`src/rtl/uart_mon_pkg.sv`:
```
// Shared constants for the UART monitor: command codes, ASCII values, FSM
// state encoding and the operand count each command expects.
package uart_mon_pkg;

    localparam logic [1:0] CMD_STOP  = 2'd0;
    localparam logic [1:0] CMD_WRITE = 2'd1;
    localparam logic [1:0] CMD_READ  = 2'd2;
    localparam logic [1:0] CMD_GO    = 2'd3;

    localparam logic [7:0] ASCII_CR = 8'h0d;
    localparam logic [7:0] ASCII_LF = 8'h0a;
    localparam logic [7:0] ASCII_SP = 8'h20;

    typedef enum logic [2:0] {
        S_CMD,
        S_SEP,
        S_ARG,
        S_DONE,
        S_ERR
    } state_e;

    function automatic logic [1:0] req_args(input logic [1:0] code);
        logic [1:0] n;
        case (code)
            CMD_WRITE: n = 2'd2;
            CMD_READ:  n = 2'd2;
            CMD_GO:    n = 2'd1;
            default:   n = 2'd0;
        endcase
        return n;
    endfunction

endpackage

```
`src/rtl/uart_hex_dec.sv`:
```
// Combinational character classifier: hex digits, separators, line endings
// and command letters (case-insensitive).
module uart_hex_dec
    import uart_mon_pkg::*;
(
    input  logic [7:0] rx_char,
    output logic       is_hex,
    output logic [3:0] nibble,
    output logic       is_sp,
    output logic       is_cr,
    output logic       is_lf,
    output logic       cmd_letter_vld,
    output logic [1:0] cmd_letter_code
);

    always_comb begin
        is_hex          = 1'b0;
        nibble          = 4'd0;
        cmd_letter_vld  = 1'b0;
        cmd_letter_code = CMD_STOP;
        is_sp           = (rx_char == ASCII_SP);
        is_cr           = (rx_char == ASCII_CR);
        is_lf           = (rx_char == ASCII_LF);

        if (rx_char >= 8'h30 && rx_char <= 8'h39) begin
            is_hex = 1'b1;
            nibble = rx_char[3:0];
        end else if ((rx_char >= 8'h61 && rx_char <= 8'h66) ||
                     (rx_char >= 8'h41 && rx_char <= 8'h46)) begin
            // 'a'/'A' have low nibble 1, so +9 maps them onto 10..15
            is_hex = 1'b1;
            nibble = rx_char[3:0] + 4'd9;
        end

        case (rx_char)
            8'h77, 8'h57: begin cmd_letter_vld = 1'b1; cmd_letter_code = CMD_WRITE; end
            8'h72, 8'h52: begin cmd_letter_vld = 1'b1; cmd_letter_code = CMD_READ;  end
            8'h67, 8'h47: begin cmd_letter_vld = 1'b1; cmd_letter_code = CMD_GO;    end
            8'h71, 8'h51: begin cmd_letter_vld = 1'b1; cmd_letter_code = CMD_STOP;  end
            default: ;
        endcase
    end

endmodule

```
`src/rtl/uart_rec_char.sv`:
```
// Command-line parser for the UART monitor: turns "<cmd> [hex] [hex] CR"
// into one command with up to two operands over a valid/ready handshake.
module uart_rec_char
    import uart_mon_pkg::*;
(
    input  logic        clk,
    input  logic        rst,
    input  logic [7:0]  rx_char,
    input  logic        rx_en,
    output logic [1:0]  cmd_code,
    output logic [31:0] cmd_arg1,
    output logic [31:0] cmd_arg2,
    output logic        cmd_valid,
    input  logic        cmd_ready,
    output logic        cmd_err,
    output logic        rx_overrun,
    output logic        crlf_in
);

    logic       is_hex, is_sp, is_cr, is_lf, letter_vld;
    logic [3:0] nibble;
    logic [1:0] letter_code;

    uart_hex_dec u_hex_dec (
        .rx_char         (rx_char),
        .is_hex          (is_hex),
        .nibble          (nibble),
        .is_sp           (is_sp),
        .is_cr           (is_cr),
        .is_lf           (is_lf),
        .cmd_letter_vld  (letter_vld),
        .cmd_letter_code (letter_code)
    );

    state_e      state_q, state_d;
    logic [1:0]  code_q, code_d;
    logic [31:0] acc_q, acc_d;
    logic [31:0] arg1_q, arg1_d;
    logic [31:0] arg2_q, arg2_d;
    logic [1:0]  cnt_q, cnt_d;
    logic        sp_seen_q, sp_seen_d;
    logic        valid_q, valid_d;
    logic        err_q, err_d;
    logic        ovr_q, ovr_d;
    logic        crlf_q, crlf_d;
    logic        term;
    logic [1:0]  term_cnt;

    always_comb begin
        state_d   = state_q;
        code_d    = code_q;
        acc_d     = acc_q;
        arg1_d    = arg1_q;
        arg2_d    = arg2_q;
        cnt_d     = cnt_q;
        sp_seen_d = sp_seen_q;
        err_d     = 1'b0;
        ovr_d     = 1'b0;
        crlf_d    = 1'b0;
        term      = 1'b0;
        term_cnt  = cnt_q;

        if (rx_en) begin
            case (state_q)
                S_CMD: begin
                    if (letter_vld) begin
                        code_d    = letter_code;
                        cnt_d     = 2'd0;
                        arg1_d    = 32'd0;
                        arg2_d    = 32'd0;
                        sp_seen_d = 1'b0;
                        state_d   = S_SEP;
                    end else if (is_cr) begin
                        crlf_d = 1'b1;
                    end else if (!is_sp && !is_lf) begin
                        state_d = S_ERR;
                    end
                end
                S_SEP: begin
                    if (is_sp) begin
                        sp_seen_d = 1'b1;
                    end else if (is_hex) begin
                        // The letter must be followed by a space; a third operand is refused
                        if (!sp_seen_q || cnt_q == 2'd2) begin
                            state_d = S_ERR;
                        end else begin
                            acc_d   = {28'd0, nibble};
                            state_d = S_ARG;
                        end
                    end else if (is_cr) begin
                        term = 1'b1;
                    end else if (!is_lf) begin
                        state_d = S_ERR;
                    end
                end
                S_ARG: begin
                    if (is_hex) begin
                        acc_d = {acc_q[27:0], nibble};
                    end else if (is_sp || is_cr) begin
                        if (cnt_q == 2'd0) arg1_d = acc_q;
                        else               arg2_d = acc_q;
                        cnt_d     = cnt_q + 2'd1;
                        sp_seen_d = 1'b1;
                        term_cnt  = cnt_q + 2'd1;
                        term      = is_cr;
                        state_d   = S_SEP;
                    end else if (!is_lf) begin
                        state_d = S_ERR;
                    end
                end
                S_ERR: begin
                    if (is_cr) begin
                        err_d   = 1'b1;
                        crlf_d  = 1'b1;
                        state_d = S_CMD;
                    end
                end
                S_DONE:  ovr_d = 1'b1;
                default: state_d = S_CMD;
            endcase
        end

        if (term) begin
            crlf_d = 1'b1;
            if (term_cnt == req_args(code_q)) begin
                state_d = S_DONE;
            end else begin
                err_d   = 1'b1;
                state_d = S_CMD;
            end
        end

        if (state_q == S_DONE && cmd_ready) state_d = S_CMD;

        valid_d = (state_d == S_DONE);
    end

    always_ff @(posedge clk) begin
        if (rst) begin
            state_q   <= S_CMD;
            code_q    <= 2'd0;
            acc_q     <= 32'd0;
            arg1_q    <= 32'd0;
            arg2_q    <= 32'd0;
            cnt_q     <= 2'd0;
            sp_seen_q <= 1'b0;
            valid_q   <= 1'b0;
            err_q     <= 1'b0;
            ovr_q     <= 1'b0;
            crlf_q    <= 1'b0;
        end else begin
            state_q   <= state_d;
            code_q    <= code_d;
            acc_q     <= acc_d;
            arg1_q    <= arg1_d;
            arg2_q    <= arg2_d;
            cnt_q     <= cnt_d;
            sp_seen_q <= sp_seen_d;
            valid_q   <= valid_d;
            err_q     <= err_d;
            ovr_q     <= ovr_d;
            crlf_q    <= crlf_d;
        end
    end

    assign cmd_code   = code_q;
    assign cmd_arg1   = arg1_q;
    assign cmd_arg2   = arg2_q;
    assign cmd_valid  = valid_q;
    assign cmd_err    = err_q;
    assign rx_overrun = ovr_q;
    assign crlf_in    = crlf_q;

endmodule

```
`config.mk`:
```
export PLATFORM = ihp-sg13g2
export DESIGN_NAME = uart_rec_char
export DESIGN_NICKNAME = d
export VERILOG_FILES = /design/src/rtl/uart_mon_pkg.sv /design/src/rtl/uart_hex_dec.sv /design/src/rtl/uart_rec_char.sv
export SDC_FILE = /design/constraint.sdc
export NUM_CORES = 1
export LEC_CHECK = 0
export BUFFER_PORTS_ARGS = -buffer_cell sg13g2_buf_4
export CAP_MARGIN = 20
export CORE_UTILIZATION = 52
export DETAILED_ROUTE_END_ITERATION = 8
export PLACE_DENSITY = 0.88
export RECOVER_POWER = 50
export SLEW_MARGIN = 5
export SYNTH_ARGS = -nofsm -noshare
export SYNTH_HDL_FRONTEND = slang
export SYNTH_SLANG_ARGS = --single-unit
```
`constraint.sdc`:
```
create_clock -name clk -period 1.5 [get_ports clk]
set_input_delay 0.225 -clock clk [delete_from_list [all_inputs] [get_ports clk]]
set_output_delay 0.225 -clock clk [all_outputs]
set_load 0.02 [all_outputs]
```
## Word-level counts from Yosys, hierarchy flattened

Index checks and enable logic that the tools add are counted.

| storage, ports and cells | value |
|---|---|
| bits in registers | 108 |
| input port bits | 12 |
| output and inout bits | 70 |
| logic and storage cells | 144 |

| cells by class | value |
|---|---|
| $add $sub $neg | 2 |
| $lt $le $gt $ge | 6 |
| equal/unequal tests | 31 |
| muxes and demuxes | 65 |
| bitwise gates (word level) | 1 |
| reduce and logical (&&, ||, !) cells | 28 |

Operators with widths:

| kind | number |
|---|---|
| $mux 32 | 11 |
| $pmux 32 s2 | 3 |
| $eq 8x7->1 const B | 8 |
| $mux 3 | 14 |
| $reduce_and 6->1 | 4 |
| $mux 1 | 21 |
| $ne 2x2->1 const B | 10 |
| $eq 8x4->1 const B | 2 |
| $ge 8x7->1 const B | 2 |
| $le 8x7->1 const B | 2 |
| $pmux 3 s5 | 1 |
| $mux 2 | 7 |
| $reduce_or 2->1 | 5 |
| $eq 3x2->1 const B | 3 |
| $eq 8x6->1 const B | 1 |
| $ge 8x6->1 const B | 1 |
| $le 8x6->1 const B | 1 |
| $mux 4 | 2 |
| $pmux 2 s2 | 2 |
| $reduce_or 8->1 | 1 |
| $eq 2x2->1 const B | 3 |
| $pmux 2 s3 | 1 |
| $reduce_and 3->1 | 2 |
| $logic_and 1x1->1 | 5 |
| other kinds (15) | 21 |

## Depth between registers and ports, before layout

Gate-level depths: netlist of run 1.

| logic depth | value |
|---|---|
| depth after elaboration | 15 |
| mapped depth | 12 |
| gate-level depth less buffers | 7 |

## Cells and area by module

From an unflattened synthesis of run 1, not the netlist that was laid out.

| second synthesis, totals | value |
|---|---|
| cell total of the unflattened synthesis | 621 |
| area, all modules | 10091.5 um^2 |

Modules (own cells, without submodules):

| module | times used | cells each | area an instance (um^2) | sequential area each (um^2) |
|---|---|---|---|---|
| uart_rec_char | 1 | 572 | 9636.2 | 5290.8 |
| uart_hex_dec | 1 | 49 | 455.3 | 0.0 |

## Least setup slack after synthesis of run 1

OpenSTA, ideal clock, no wires.

| timing path | value |
|---|---|
| path type | input -> register |
| from | input rx_char[2] |
| to | register arg1_q[24], in the netlist cmd_arg1[24] |
| library setup time | 0.126 ns |
| data arrival time | 1.333 ns |
| required time | 1.374 ns |
| slack | 0.041 ns |
| stages on the path | 12 |
| buffers on the path | 5 |
| cells stage by stage | buf_8 -> and2_1 -> buf_8 -> a22oi_1 -> buf_4 -> nor2b_2 -> mux2_2 -> and4_1 -> buf_8 -> buf_16 -> nand3_1 -> a21oi_1 |

| between the ends | value |
|---|---|
| word-level cells in the longest chain between the ends | 7 |
| elaborated cells between the ends (all ways) | 29 |
| those cells by class | 6 x order compare; 13 x eq/ne; 3 x mux; 7 x reduce/logical |

RTL lines:

| what | RTL line | RTL |
|---|---|---|
| start: declaration | uart_rec_char.sv:8 | `input logic [7:0] rx_char,` |
| $ge 8x7->1 (tied with other cells) | uart_hex_dec.sv:28 | `end else if ((rx_char >= 8'h61 && rx_char <= 8'h66) \|\|` |
| $logic_and 1x1->1, on equally long branches | uart_hex_dec.sv:28, uart_hex_dec.sv:29 |  |
| $logic_or 1x1->1 | uart_hex_dec.sv:28 |  |
| $mux 1 | uart_hex_dec.sv:28 |  |
| $mux 1 | uart_hex_dec.sv:25 | `if (rx_char >= 8'h30 && rx_char <= 8'h39) begin` |
| $ne 2x2->1 (no line) | -- |  |
| $reduce_and 6->1 (no line) * | -- |  |
| end signal: assignment | uart_rec_char.sv:155 | `arg1_q <= arg1_d;` |
| end: declaration | uart_rec_char.sv:38 | `logic [31:0] arg1_q, arg1_d;` |

Mark *: on every way between the ends. The rest lies on a longest branch, timed or not.
A chain may end at the register's enable or synchronous reset.

## Final worst setup path of run 1

| timing path | value |
|---|---|
| from | register state_q[2] |
| to | register valid_q, in the netlist cmd_valid |

| between the ends | value |
|---|---|
| word-level cells in the longest chain between the ends | 9 |
| elaborated cells between the ends (all ways) | 27 |
| those cells by class | 6 x eq/ne; 19 x mux; 2 x reduce/logical |

RTL lines:

| what | RTL line | RTL |
|---|---|---|
| start: declaration | uart_rec_char.sv:35 | `state_e state_q, state_d;` |
| start signal: assignment | uart_rec_char.sv:152 | `state_q <= state_d;` |
| $mux 3 | uart_rec_char.sv:92, uart_rec_char.sv:107 |  |
| $mux 3 | uart_rec_char.sv:90 | `end else if (is_cr) begin` |
| $mux 3 | uart_rec_char.sv:82 | `end else if (is_hex) begin` |
| $mux 3 | uart_rec_char.sv:80 | `if (is_sp) begin` |
| $pmux 3 s5 | uart_rec_char.sv:64 | `case (state_q)` |
| $mux 3 | uart_rec_char.sv:63 | `if (rx_en) begin` |
| $mux 3 | uart_rec_char.sv:123 | `if (term) begin` |
| $mux 3 * | uart_rec_char.sv:133 | `if (state_q == S_DONE && cmd_ready) state_d = S_CMD;` |
| $eq 3x2->1 * | uart_rec_char.sv:135 | `valid_d = (state_d == S_DONE);` |
| end signal: assignment | uart_rec_char.sv:159 | `valid_q <= valid_d;` |
| end: declaration | uart_rec_char.sv:42 | `logic valid_q, valid_d;` |

Marked as above.

==> flow_metrics.py, run 1 <==
metrics = {
    "outcome": {
        "status": "complete, but fails checks",
        "violations": "fanout limit",
    },
    "sta": {
        "finClkSkew_ns": 0.0104,
        "fin_crit_sh_pct": 95.8,
        "clock.fmax_mhz": 696,
        "rsz0062_at_grt": "true",
        "fin_crit_ns": 1.44,
        "relSlewSlack_pct": 91.2,
        "finalSetupTns_ns": 0,
        "worstMarginPinSlew_ns": 0.221,
        "report.final.slew_viol_count": 0,
        "finalWorstSetupSlack_ns": 0.0633,
        "setup_viol": 0,
        "hold_violations": 0,
        "fanout_violations": 1,
    },
    "grt": {
        "grt_max_degree": 17,
        "overflow": 0,
        "grt_pass1_wl_um": 33300,
        "antenna_found_initial": 0,
        "track_usage_pct": 9.34,
        "grt_pass1_vias": 5017,
    },
    "detailed_routing": {
        "wl_per_cell_um": 23.9,
        "detail_route.wirelength_um": 20900,
        "drt-initial-drc-count": 362,
        "vias": 5224,
        "drc_errors": 0,
        "drt_first_pass_iters": 5,
        "antenna_left": 0,
        "vias_per_cell": 5.96,
    },
    "critical_path": {
        "crit_path_start": "state_q[2]",
        "path_max_fanout": 6,
        "start_kind": "register",
        "cp.arrival_ns": 1.65,
        "reg2reg_from": "state_q[2]",
        "critical_path_required_ns": 1.72,
        "worstSetupPathType": "register to register",
        "crit_path_end_kind": "register",
        "rr_worst_depth": 8,
    },
    "cts": {
        "cts.sinks": 108,
        "ctsHtreeMaxLevel": 4,
        "root_buffer": "buf_4",
        "cts_tree": "built",
        "cts_max_path_buffers": 2,
        "numCtsBuffers": 17,
        "cts-hold-fix-buffers": 0,
        "clk_pin_slew_ns": 0.04,
        "clock_latency_ns": 0.34,
    },
    "synth": {
        "yosys.area_share.xor_xnor_pct": 0.145,
        "synth-warning-count": 1,
        "synth_top_area_share_pct": 52.8,
        "postSynthAreaPerCell_sq_um": 16.5,
        "synth.cell_area_sq_um": 10000,
        "yosys.area.top_type": "dfrbpq_1",
        "synth.area.top_cells": "dfrbpq_1 (53%), a21oi_1 (9.2%), nand3_1 (9.0%)",
        "ys_ff_latch": 108,
        "synth_compound_gate_area_share_pct": 12.6,
        "synth_comb_area_leader": "simple AND/OR/NAND/NOR gates",
        "synth-seq-area-share_pct": 52.8,
        "postSynthCellCount": 607,
        "synth_cell_type_count": 36,
        "synthMuxAreaShare_pct": 1.10,
        "synthSimpleGateAreaFrac_pct": 24.8,
    },
    "pwr": {
        "p_int_mw": 4.78,
        "seqPwrFrac_pct": 69.8,
        "p_sw_uw": 805,
        "ir_drop_mv": 5.52,
        "power.density_nw_per_um2": 435,
        "p_leak_nw": 456,
        "p_sw_share_pct": 14.4,
        "power_frac_clock_pct": 26.7,
        "pwr-share-comb_pct": 3.5,
    },
    "final_layout": {
        "drive_gt1_share_pct": 17.6,
        "final_cell_mix": "tiehi (108), nand2_1 (104), dfrbpq_1 (104)",
        "final_net_count": 886,
        "layout_commonest_cell": "tiehi",
        "antenna_cells": 0,
        "area_delta_synth_final_pct": 28.0,
        "layout.cells.non_filler": 876,
    },
    "floorplanning": {
        "num_rows": 36,
        "io_pins": 82,
        "floorplan.initialDensity_pct": 53.3,
        "core_area_sq_um": 18800,
        "tap_cells": 0,
        "chipHeight_um": 174,
        "die_w_um": 174,
        "die_area_sq_um": 30200,
    },
    "hold_path": {
        "min_from": "rst",
        "min_path_cells": 3,
        "hp-class": "primary input to register",
    },
    "placed_design": {
        "io_buffers": 81,
        "dpl_worst_slack_ns": -0.118,
        "dpl.cell_count": 847,
        "dp_hpwl_um": 16500,
        "routabilityCongestion": 0.541,
    },
    "flow_run": {
        "maxCapViolations": 0,
    },
}
## path summary, 6_finish.rpt
path,endpoint,slack [ns]
setup reg to reg,cmd_valid,0.06
setup / recovery,cmd_valid,0.06
hold / removal,cmd_code[0],0.12
hold reg to reg,cmd_arg1[10],0.30
## cell families after synthesis
kind of cell / after synthesis
and+or+nand+nor: 290
AOI/OAI and AO/OA: 133
DFF: 108
buffers and inverters: 68
muxes: 6
xor gates and xnor gates: 1
other: 1
## cell usage after synthesis, drive strengths merged
library cell,count
dfrbpq,108
xnor2,1
mux2,6
o21ai,17
nand2,104
nor2,33
and4,5
tiehi,1
or4,3
a221oi,4
a21o,4
a22oi,4
nand2b,7
nor3,8
and3,3
nor2b,7
nand3b,2
nand3,99
nand4,8
or2,1
buf,60
and2,7
inv,8
nor4,3
a21oi,104
## critical path, stage by stage, from the launching register on
cell,delay [ns]
dfrbpq_2,0.21
nor2_2,0.07
nand4_1,0.14
buf_4,0.13
o21ai_1,0.10
and4_1,0.19
nand4_1,0.13
a221oi_1,0.25
nor4_2,0.10
## registers in the layout, indices dropped and copies added (netlist names)
name,flops
rx_overrun,1
cmd_valid,1
cmd_code,2
crlf_in,1
acc_q,32
cmd_arg1,32
state_q,3
cmd_err,1
cnt_q,2
cmd_arg2,32
sp_seen_q,1
## cell type report
type                            instances  area [sq um]
Fill cell                             899          5990
Sequential cell                       108          5300
Multi-Input combinational cell        430          3880
Timing Repair Buffer                  201          2400
Tie cell                              108           784
Clock buffer                           17           392
Inverter                                8          45.4
Clock inverter                          4          21.8
## power groups by stage
stage	clock, mW	sequential [mW]	combinational (mW)
floorplan	0	3.94	0.129
global placement	0	3.94	0.171
detailed placement	0	3.94	0.176
CTS	1.52	3.90	0.177
global route	1.62	3.89	0.216
finish	1.49	3.90	0.194
## layer usage
layer / share of wire, % / track usage [%] / wire, um / up-vias
Metal1: - / - / - / 2615
Metal2: 54 / 25.7 / 11300 / 2362
Metal3: 40 / 12.8 / 8310 / 247
Metal4: 6.2 / 0.403 / 1290 / 0
Metal5: 0 / 0 / 0 / -
## what timing repair did
item | in CTS | in global routing
hold endpoints to repair | 0 | 0
setup buffers | 0 | 8
resized for setup | 0 | 7
endpoints found under the setup margin | 0 | 45
## through the flow
step / power [mW] / utilization, % / area, sq um / hold WS, ns
after floorplan: 4.07 / - / 10800 / 0.288
after global placement: 4.11 / 65.5 / 12300 / 0.291
after detailed placement: 4.12 / 65.5 / 12300 / 0.295
after CTS: 5.59 / 67.7 / 12700 / 0.105
after global routing: 5.73 / 68.2 / 12800 / 0.0879
final: 5.58 / 68.2 / 12800 / 0.116
Power figures use the tool's default switching activity.
==> inputs of run 2 (changes only) <==
--- a/config.mk
+++ b/config.mk
@@ -7,9 +7,9 @@
 export LEC_CHECK = 0
 export BUFFER_PORTS_ARGS = -buffer_cell sg13g2_buf_4
 export CAP_MARGIN = 20
-export CORE_UTILIZATION = 52
+export CORE_UTILIZATION = 55
 export DETAILED_ROUTE_END_ITERATION = 8
-export PLACE_DENSITY = 0.88
+export PLACE_DENSITY = 0.89
 export RECOVER_POWER = 50
 export SLEW_MARGIN = 5
 export SYNTH_ARGS = -nofsm -noshare
==> constraint.sdc (replaced) <==
create_clock -name clk -period 1.45 [get_ports clk]
set_input_delay 0.2175 -clock clk [delete_from_list [all_inputs] [get_ports clk]]
set_output_delay 0.2175 -clock clk [all_outputs]
set_load 0.02 [all_outputs]
==> flow_metrics.py, run 2 (synthesized netlist as in run 1, its figures left out) <==
metrics = {
    "cts": {
        "cts.sinks": 108,
        "clock_latency_ns": 0.34,
        "cts_tree": "built",
        "root_buffer": "buf_4",
        "cts-hold-fix-buffers": 0,
        "ctsHtreeMaxLevel": 4,
        "numCtsBuffers": 17,
        "clk_pin_slew_ns": 0.04,
        "cts_max_path_buffers": 2,
    },
    "critical_path": {
        "path_max_fanout": 8,
        "worstSetupPathType": "register to register",
        "cp.arrival_ns": 1.60,
        "crit_path_start": "state_q[1]",
        "start_kind": "register",
        "crit_path_end_kind": "register",
        "crit_family": "buffers and inverters",
        "crit_path_cell_trace": "buf_1 > mux2_2 > buf_1 > nand4_1 > buf_4 > buf_4 > nand2_1 > a21oi_1",
        "reg2reg_from": "state_q[1]",
        "critPathBufInv": 4,
        "cpMaxStageDelayCell": "dfrbpq_1",
        "critical_path_required_ns": 1.66,
        "cp_slowest_stage_delay_ns": 0.24,
    },
    "grt": {
        "track_usage_pct": 10.1,
        "grt_pass1_vias": 5274,
        "antenna_found_initial": 0,
        "grt_pass1_wl_um": 34000,
        "overflow": 0,
        "grt_max_degree": 17,
    },
    "pwr": {
        "ir_drop_mv": 17.1,
        "p_leak_nw": 392,
        "power.density_nw_per_um2": 443,
    },
    "final_layout": {
        "post-route-util_pct": 73.3,
        "area_delta_synth_final_pct": 30.2,
        "seqCellArea_sq_um": 5290,
        "drive_gt1_share_pct": 17.9,
        "final_net_count": 906,
        "final_cell_mix": "tiehi (108), dfrbpq_1 (106), nand2_1 (104)",
        "layout_commonest_cell": "tiehi",
        "n_fill_cell": 772,
        "multi_input_area_sq_um": 3880,
        "layout.cells.non_filler": 896,
        "antenna_cells": 0,
    },
    "sta": {
        "fin_crit_ns": 1.39,
        "finClkSkew_ns": 0.00595,
        "fin_crit_sh_pct": 96.0,
        "finalSetupTns_ns": 0,
        "report.final.slew_viol_count": 0,
        "clock.fmax_mhz": 718,
        "fanout_violations": 1,
        "whs_ns": 0.0902,
        "hold_violations": 0,
        "rsz0062_at_grt": "true",
        "setup_viol": 0,
        "relSlewSlack_pct": 91.2,
        "finalWorstSetupSlack_ns": 0.0577,
        "worstMarginPinSlew_ns": 0.220,
    },
    "floorplanning": {
        "die_w_um": 170,
        "die_area_sq_um": 28900,
        "chipHeight_um": 170,
        "core_area_sq_um": 17800,
        "tap_cells": 0,
        "io_pins": 82,
        "floorplan.initialDensity_pct": 56.3,
        "num_rows": 35,
    },
    "placed_design": {
        "dp_hpwl_um": 17100,
        "io_buffers": 81,
        "routabilityCongestion": 0.510,
        "dpl.cell_count": 870,
        "dpl_worst_slack_ns": -0.182,
    },
    "detailed_routing": {
        "drt_first_pass_iters": 5,
        "vias": 5259,
        "drc_errors": 0,
        "detail_route.wirelength_um": 21100,
        "antenna_left": 0,
        "wl_per_cell_um": 23.6,
        "wl_metal2_um": 11700,
        "top_layer": "Metal4",
        "vias_per_cell": 5.87,
        "metal3RoutedLength_um": 8550,
        "drt-initial-drc-count": 431,
        "metal4RoutedLength_um": 907,
    },
    "hold_path": {
        "hp-class": "primary input to register",
        "min_from": "rst",
    },
    "outcome": {
        "status": "complete, but fails checks",
        "violations": "fanout limit",
    },
    "flow_run": {
        "maxCapViolations": 0,
    },
}
==> run 2: cell types whose count changed in the layout (fill, tap and decap cells not counted), sizes merged <==
cell  before  now
buf      218  238
==> run 2: repair_timing <==
action,4_1_cts,5_1_grt
cloned,0,0
setup buffers,0,5
pin swaps,0,6
gates resized for setup,1,3
endpoints found under the setup margin,8,23
==> run 2: per-layer routing <==
layer / global-route usage (%) / up-vias
Metal1: - / 2652
Metal2: 27.6 / 2426
Metal3: 14.3 / 181
Metal4: 0.0316 / 0
Metal5: 0 / -
==> run 2: stage by stage <==
stage                     total power, mW  instance area (sq um)
final                                5.78                  13000
after global routing                 5.92                  13000
after floorplan                      4.21                  10800
after global placement               4.26                  12600
after CTS                            5.79                  13000
after detailed placement             4.27                  12600
==> run 2: cell type report <==
cell class,instances,share of cell area [%]
repair buffers,221,20.1
inverters,8,0.348
tie cells,108,6.01
clock inverters,4,0.167
multi-input cells,430,29.7
flip-flops and latches,108,40.6
clock buffers,17,3.01
==> run 2: worst register-to-register path, stage delays in order (launching register included) <==
cell	delay [ns]
dfrbpq_1	0.24
buf_1	0.21
mux2_2	0.17
buf_1	0.07
nand4_1	0.20
buf_4	0.16
buf_4	0.09
nand2_1	0.05
a21oi_1	0.07
==> run 2: worst paths after layout <==
check / depth (start not counted) / slack, ns / endpoint
worst max-delay path: 8 / 0.06 / cmd_arg1[15]
worst min-delay path: 3 / 0.09 / state_q[2]
worst max register to register: 8 / 0.06 / cmd_arg1[15]
worst min register to register: 2 / 0.30 / cmd_arg1[5]
==> run 2: report_power, final <==
part           internal (mW)  switching [mW]
Combinational         0.0718           0.131
Clock                  0.841           0.700
Sequential              4.03         0.00297
==> inputs of run 3 (changes only) <==
--- a/config.mk
+++ b/config.mk
@@ -9,7 +9,8 @@
 export CAP_MARGIN = 20
 export CORE_UTILIZATION = 55
 export DETAILED_ROUTE_END_ITERATION = 8
-export PLACE_DENSITY = 0.89
+export MAX_ROUTING_LAYER = Metal4
+export PLACE_DENSITY = 0.83
 export RECOVER_POWER = 50
 export SLEW_MARGIN = 5
 export SYNTH_ARGS = -nofsm -noshare
==> flow_metrics.py, run 3 (synthesized netlist as in run 1, its figures left out) <==
metrics = {
    "sta": {
        "rsz0062_at_grt": "true",
        "setup_viol": 0,
        "worstMarginPinSlew_ns": 0.217,
        "report.final.slew_viol_count": 0,
        "fin_crit_ns": 1.37,
        "whs_ns": 0.130,
        "clock.fmax_mhz": 727,
        "relSlewSlack_pct": 91.4,
        "finClkSkew_ns": 0.00680,
        "fanout_violations": 1,
        "finalWorstSetupSlack_ns": 0.0754,
        "hold_violations": 0,
        "fin_crit_sh_pct": 94.8,
    },
    "grt": {
        "overflow": 0,
        "grt_pass1_vias": 5206,
        "grt_pass1_wl_um": 34100,
        "track_usage_pct": 14.1,
        "antenna_found_initial": 0,
        "grt_max_degree": 17,
    },
    "critical_path": {
        "worstSetupPathType": "register to register",
        "r2r_end": "acc_q[0]",
        "cp.arrival_ns": 1.56,
        "cp-endpoint": "acc_q[0]",
        "cp_num_cells": 9,
        "reg2reg_from": "state_q[0]",
        "rr_worst_depth": 9,
        "cp_slowest_stage_delay_ns": 0.20,
        "cpMaxStageDelayCell": "dfrbpq_2",
        "cpMostUsedCell": "buf_1",
        "crit_path_end_kind": "register",
        "path_max_fanout": 8,
        "critical_path_required_ns": 1.63,
        "crit_path_cell_trace": "buf_1 > nand2_1 > a21oi_1 > a21o_1 > and3_1 > buf_8 > buf_1 > nor2_1 > nor3_1",
        "crit_path_start": "state_q[0]",
        "crit_family": "simple AND/OR/NAND/NOR gates",
        "ff2ff_setup_slack_ns": 0.08,
        "critPathBufInv": 3,
        "start_kind": "register",
    },
    "cts": {
        "cts.sinks": 108,
        "root_buffer": "buf_4",
        "clock_latency_ns": 0.34,
        "numCtsBuffers": 17,
        "ctsHtreeMaxLevel": 4,
        "cts-hold-fix-buffers": 0,
        "cts_tree": "built",
        "cts_max_path_buffers": 2,
        "clk_pin_slew_ns": 0.04,
    },
    "detailed_routing": {
        "drt-initial-drc-count": 333,
        "drc_errors": 0,
        "wl_metal2_um": 11700,
        "metal4RoutedLength_um": 1140,
        "drt_first_pass_iters": 4,
        "metal3RoutedLength_um": 8350,
        "antenna_left": 0,
        "detail_route.wirelength_um": 21200,
        "vias": 5230,
        "top_layer": "Metal4",
        "wl_per_cell_um": 23.9,
        "vias_per_cell": 5.91,
    },
    "pwr": {
        "finalPower_mw": 5.77,
        "ir_drop_mv": 4.39,
        "power.density_nw_per_um2": 463,
        "p_leak_nw": 400,
    },
    "placed_design": {
        "io_buffers": 81,
        "dpl.cell_count": 861,
        "dpl_worst_slack_ns": -0.179,
        "dp_hpwl_um": 17000,
        "routabilityCongestion": 0.615,
    },
    "floorplanning": {
        "die_w_um": 170,
        "num_rows": 35,
        "floorplan.initialDensity_pct": 56.3,
        "core_area_sq_um": 17800,
        "io_pins": 82,
        "chipHeight_um": 170,
        "die_area_sq_um": 28900,
        "tap_cells": 0,
    },
    "flow_run": {
        "maxCapViolations": 0,
    },
    "final_layout": {
        "layout.cells.non_filler": 885,
        "n_fill_cell": 846,
        "final_cell_mix": "buf_1 (153), tiehi (108), dfrbpq_1 (105)",
        "final_net_count": 895,
        "post-route-util_pct": 70.1,
        "layout_commonest_cell": "buf_1",
        "drive_gt1_share_pct": 9.72,
        "area_delta_synth_final_pct": 24.4,
        "antenna_cells": 0,
    },
    "outcome": {
        "status": "complete, but fails checks",
        "violations": "fanout limit",
    },
    "hold_path": {
        "hp-class": "primary input to register",
    },
}
run 3: cell types whose count changed in the layout (fill, tap and decap cells not counted), sizes merged:
| cell | before | now |
|---|---|---|
| buf | 238 | 227 |
run 3: layout make-up:
cell class | count | area [sq um] | share of cell area (%)
Sequential cell | 108 | 5300 | 42.5
Multi-Input combinational cell | 430 | 3870 | 31.1
Timing Repair Buffer | 210 | 2050 | 16.4
Tie cell | 108 | 784 | 6.29
Clock buffer | 17 | 392 | 3.15
Inverter | 8 | 45.4 | 0.364
Clock inverter | 4 | 21.8 | 0.175
run 3: worst min path at each step:
stage / start / endpoint / slack [ns] / cells after the start
floorplan: acc_q[28] / acc_q[28] / 0.29 / 2
global placement: cmd_arg1[10] / cmd_arg1[10] / 0.29 / 2
detailed placement: cmd_arg1[6] / cmd_arg1[6] / 0.29 / 2
CTS: rst / state_q[2] / 0.12 / 3
global route: rst / rx_overrun / 0.12 / 3
finish: rst / state_q[2] / 0.13 / 3
run 3: layer usage:
layer / vias up / GRT usage (%)
Metal3: 218 / 14.0
Metal2: 2381 / 28.0
Metal5: - / -
Metal1: 2631 / -
Metal4: 0 / 0.427
run 3: power by group:
part	switching [mW]	internal (mW)
sequential	0.00171	4.03
clock	0.698	0.841
combinational	0.132	0.0699
total	0.832	4.94
run 3: per-stage QoR:
step	setup TNS [ns]	area, sq um
6_report	0	12500
5_1_grt	-0.0360	12500
4_1_cts	0	12900
3_5_place_dp	-8.90	12500
3_3_place_gp	-2.64	12500
2_1_floorplan	0	10800
run 3: tightest hold or removal path, stage by stage:
cell and delay, ns:
buf_4 0.08, inv_1 0.06, and2_1 0.07
run 3: what timing repair did:
item	in CTS	in global routing
resized for setup	0	6
setup endpoints to repair	0	21
setup buffers	0	3
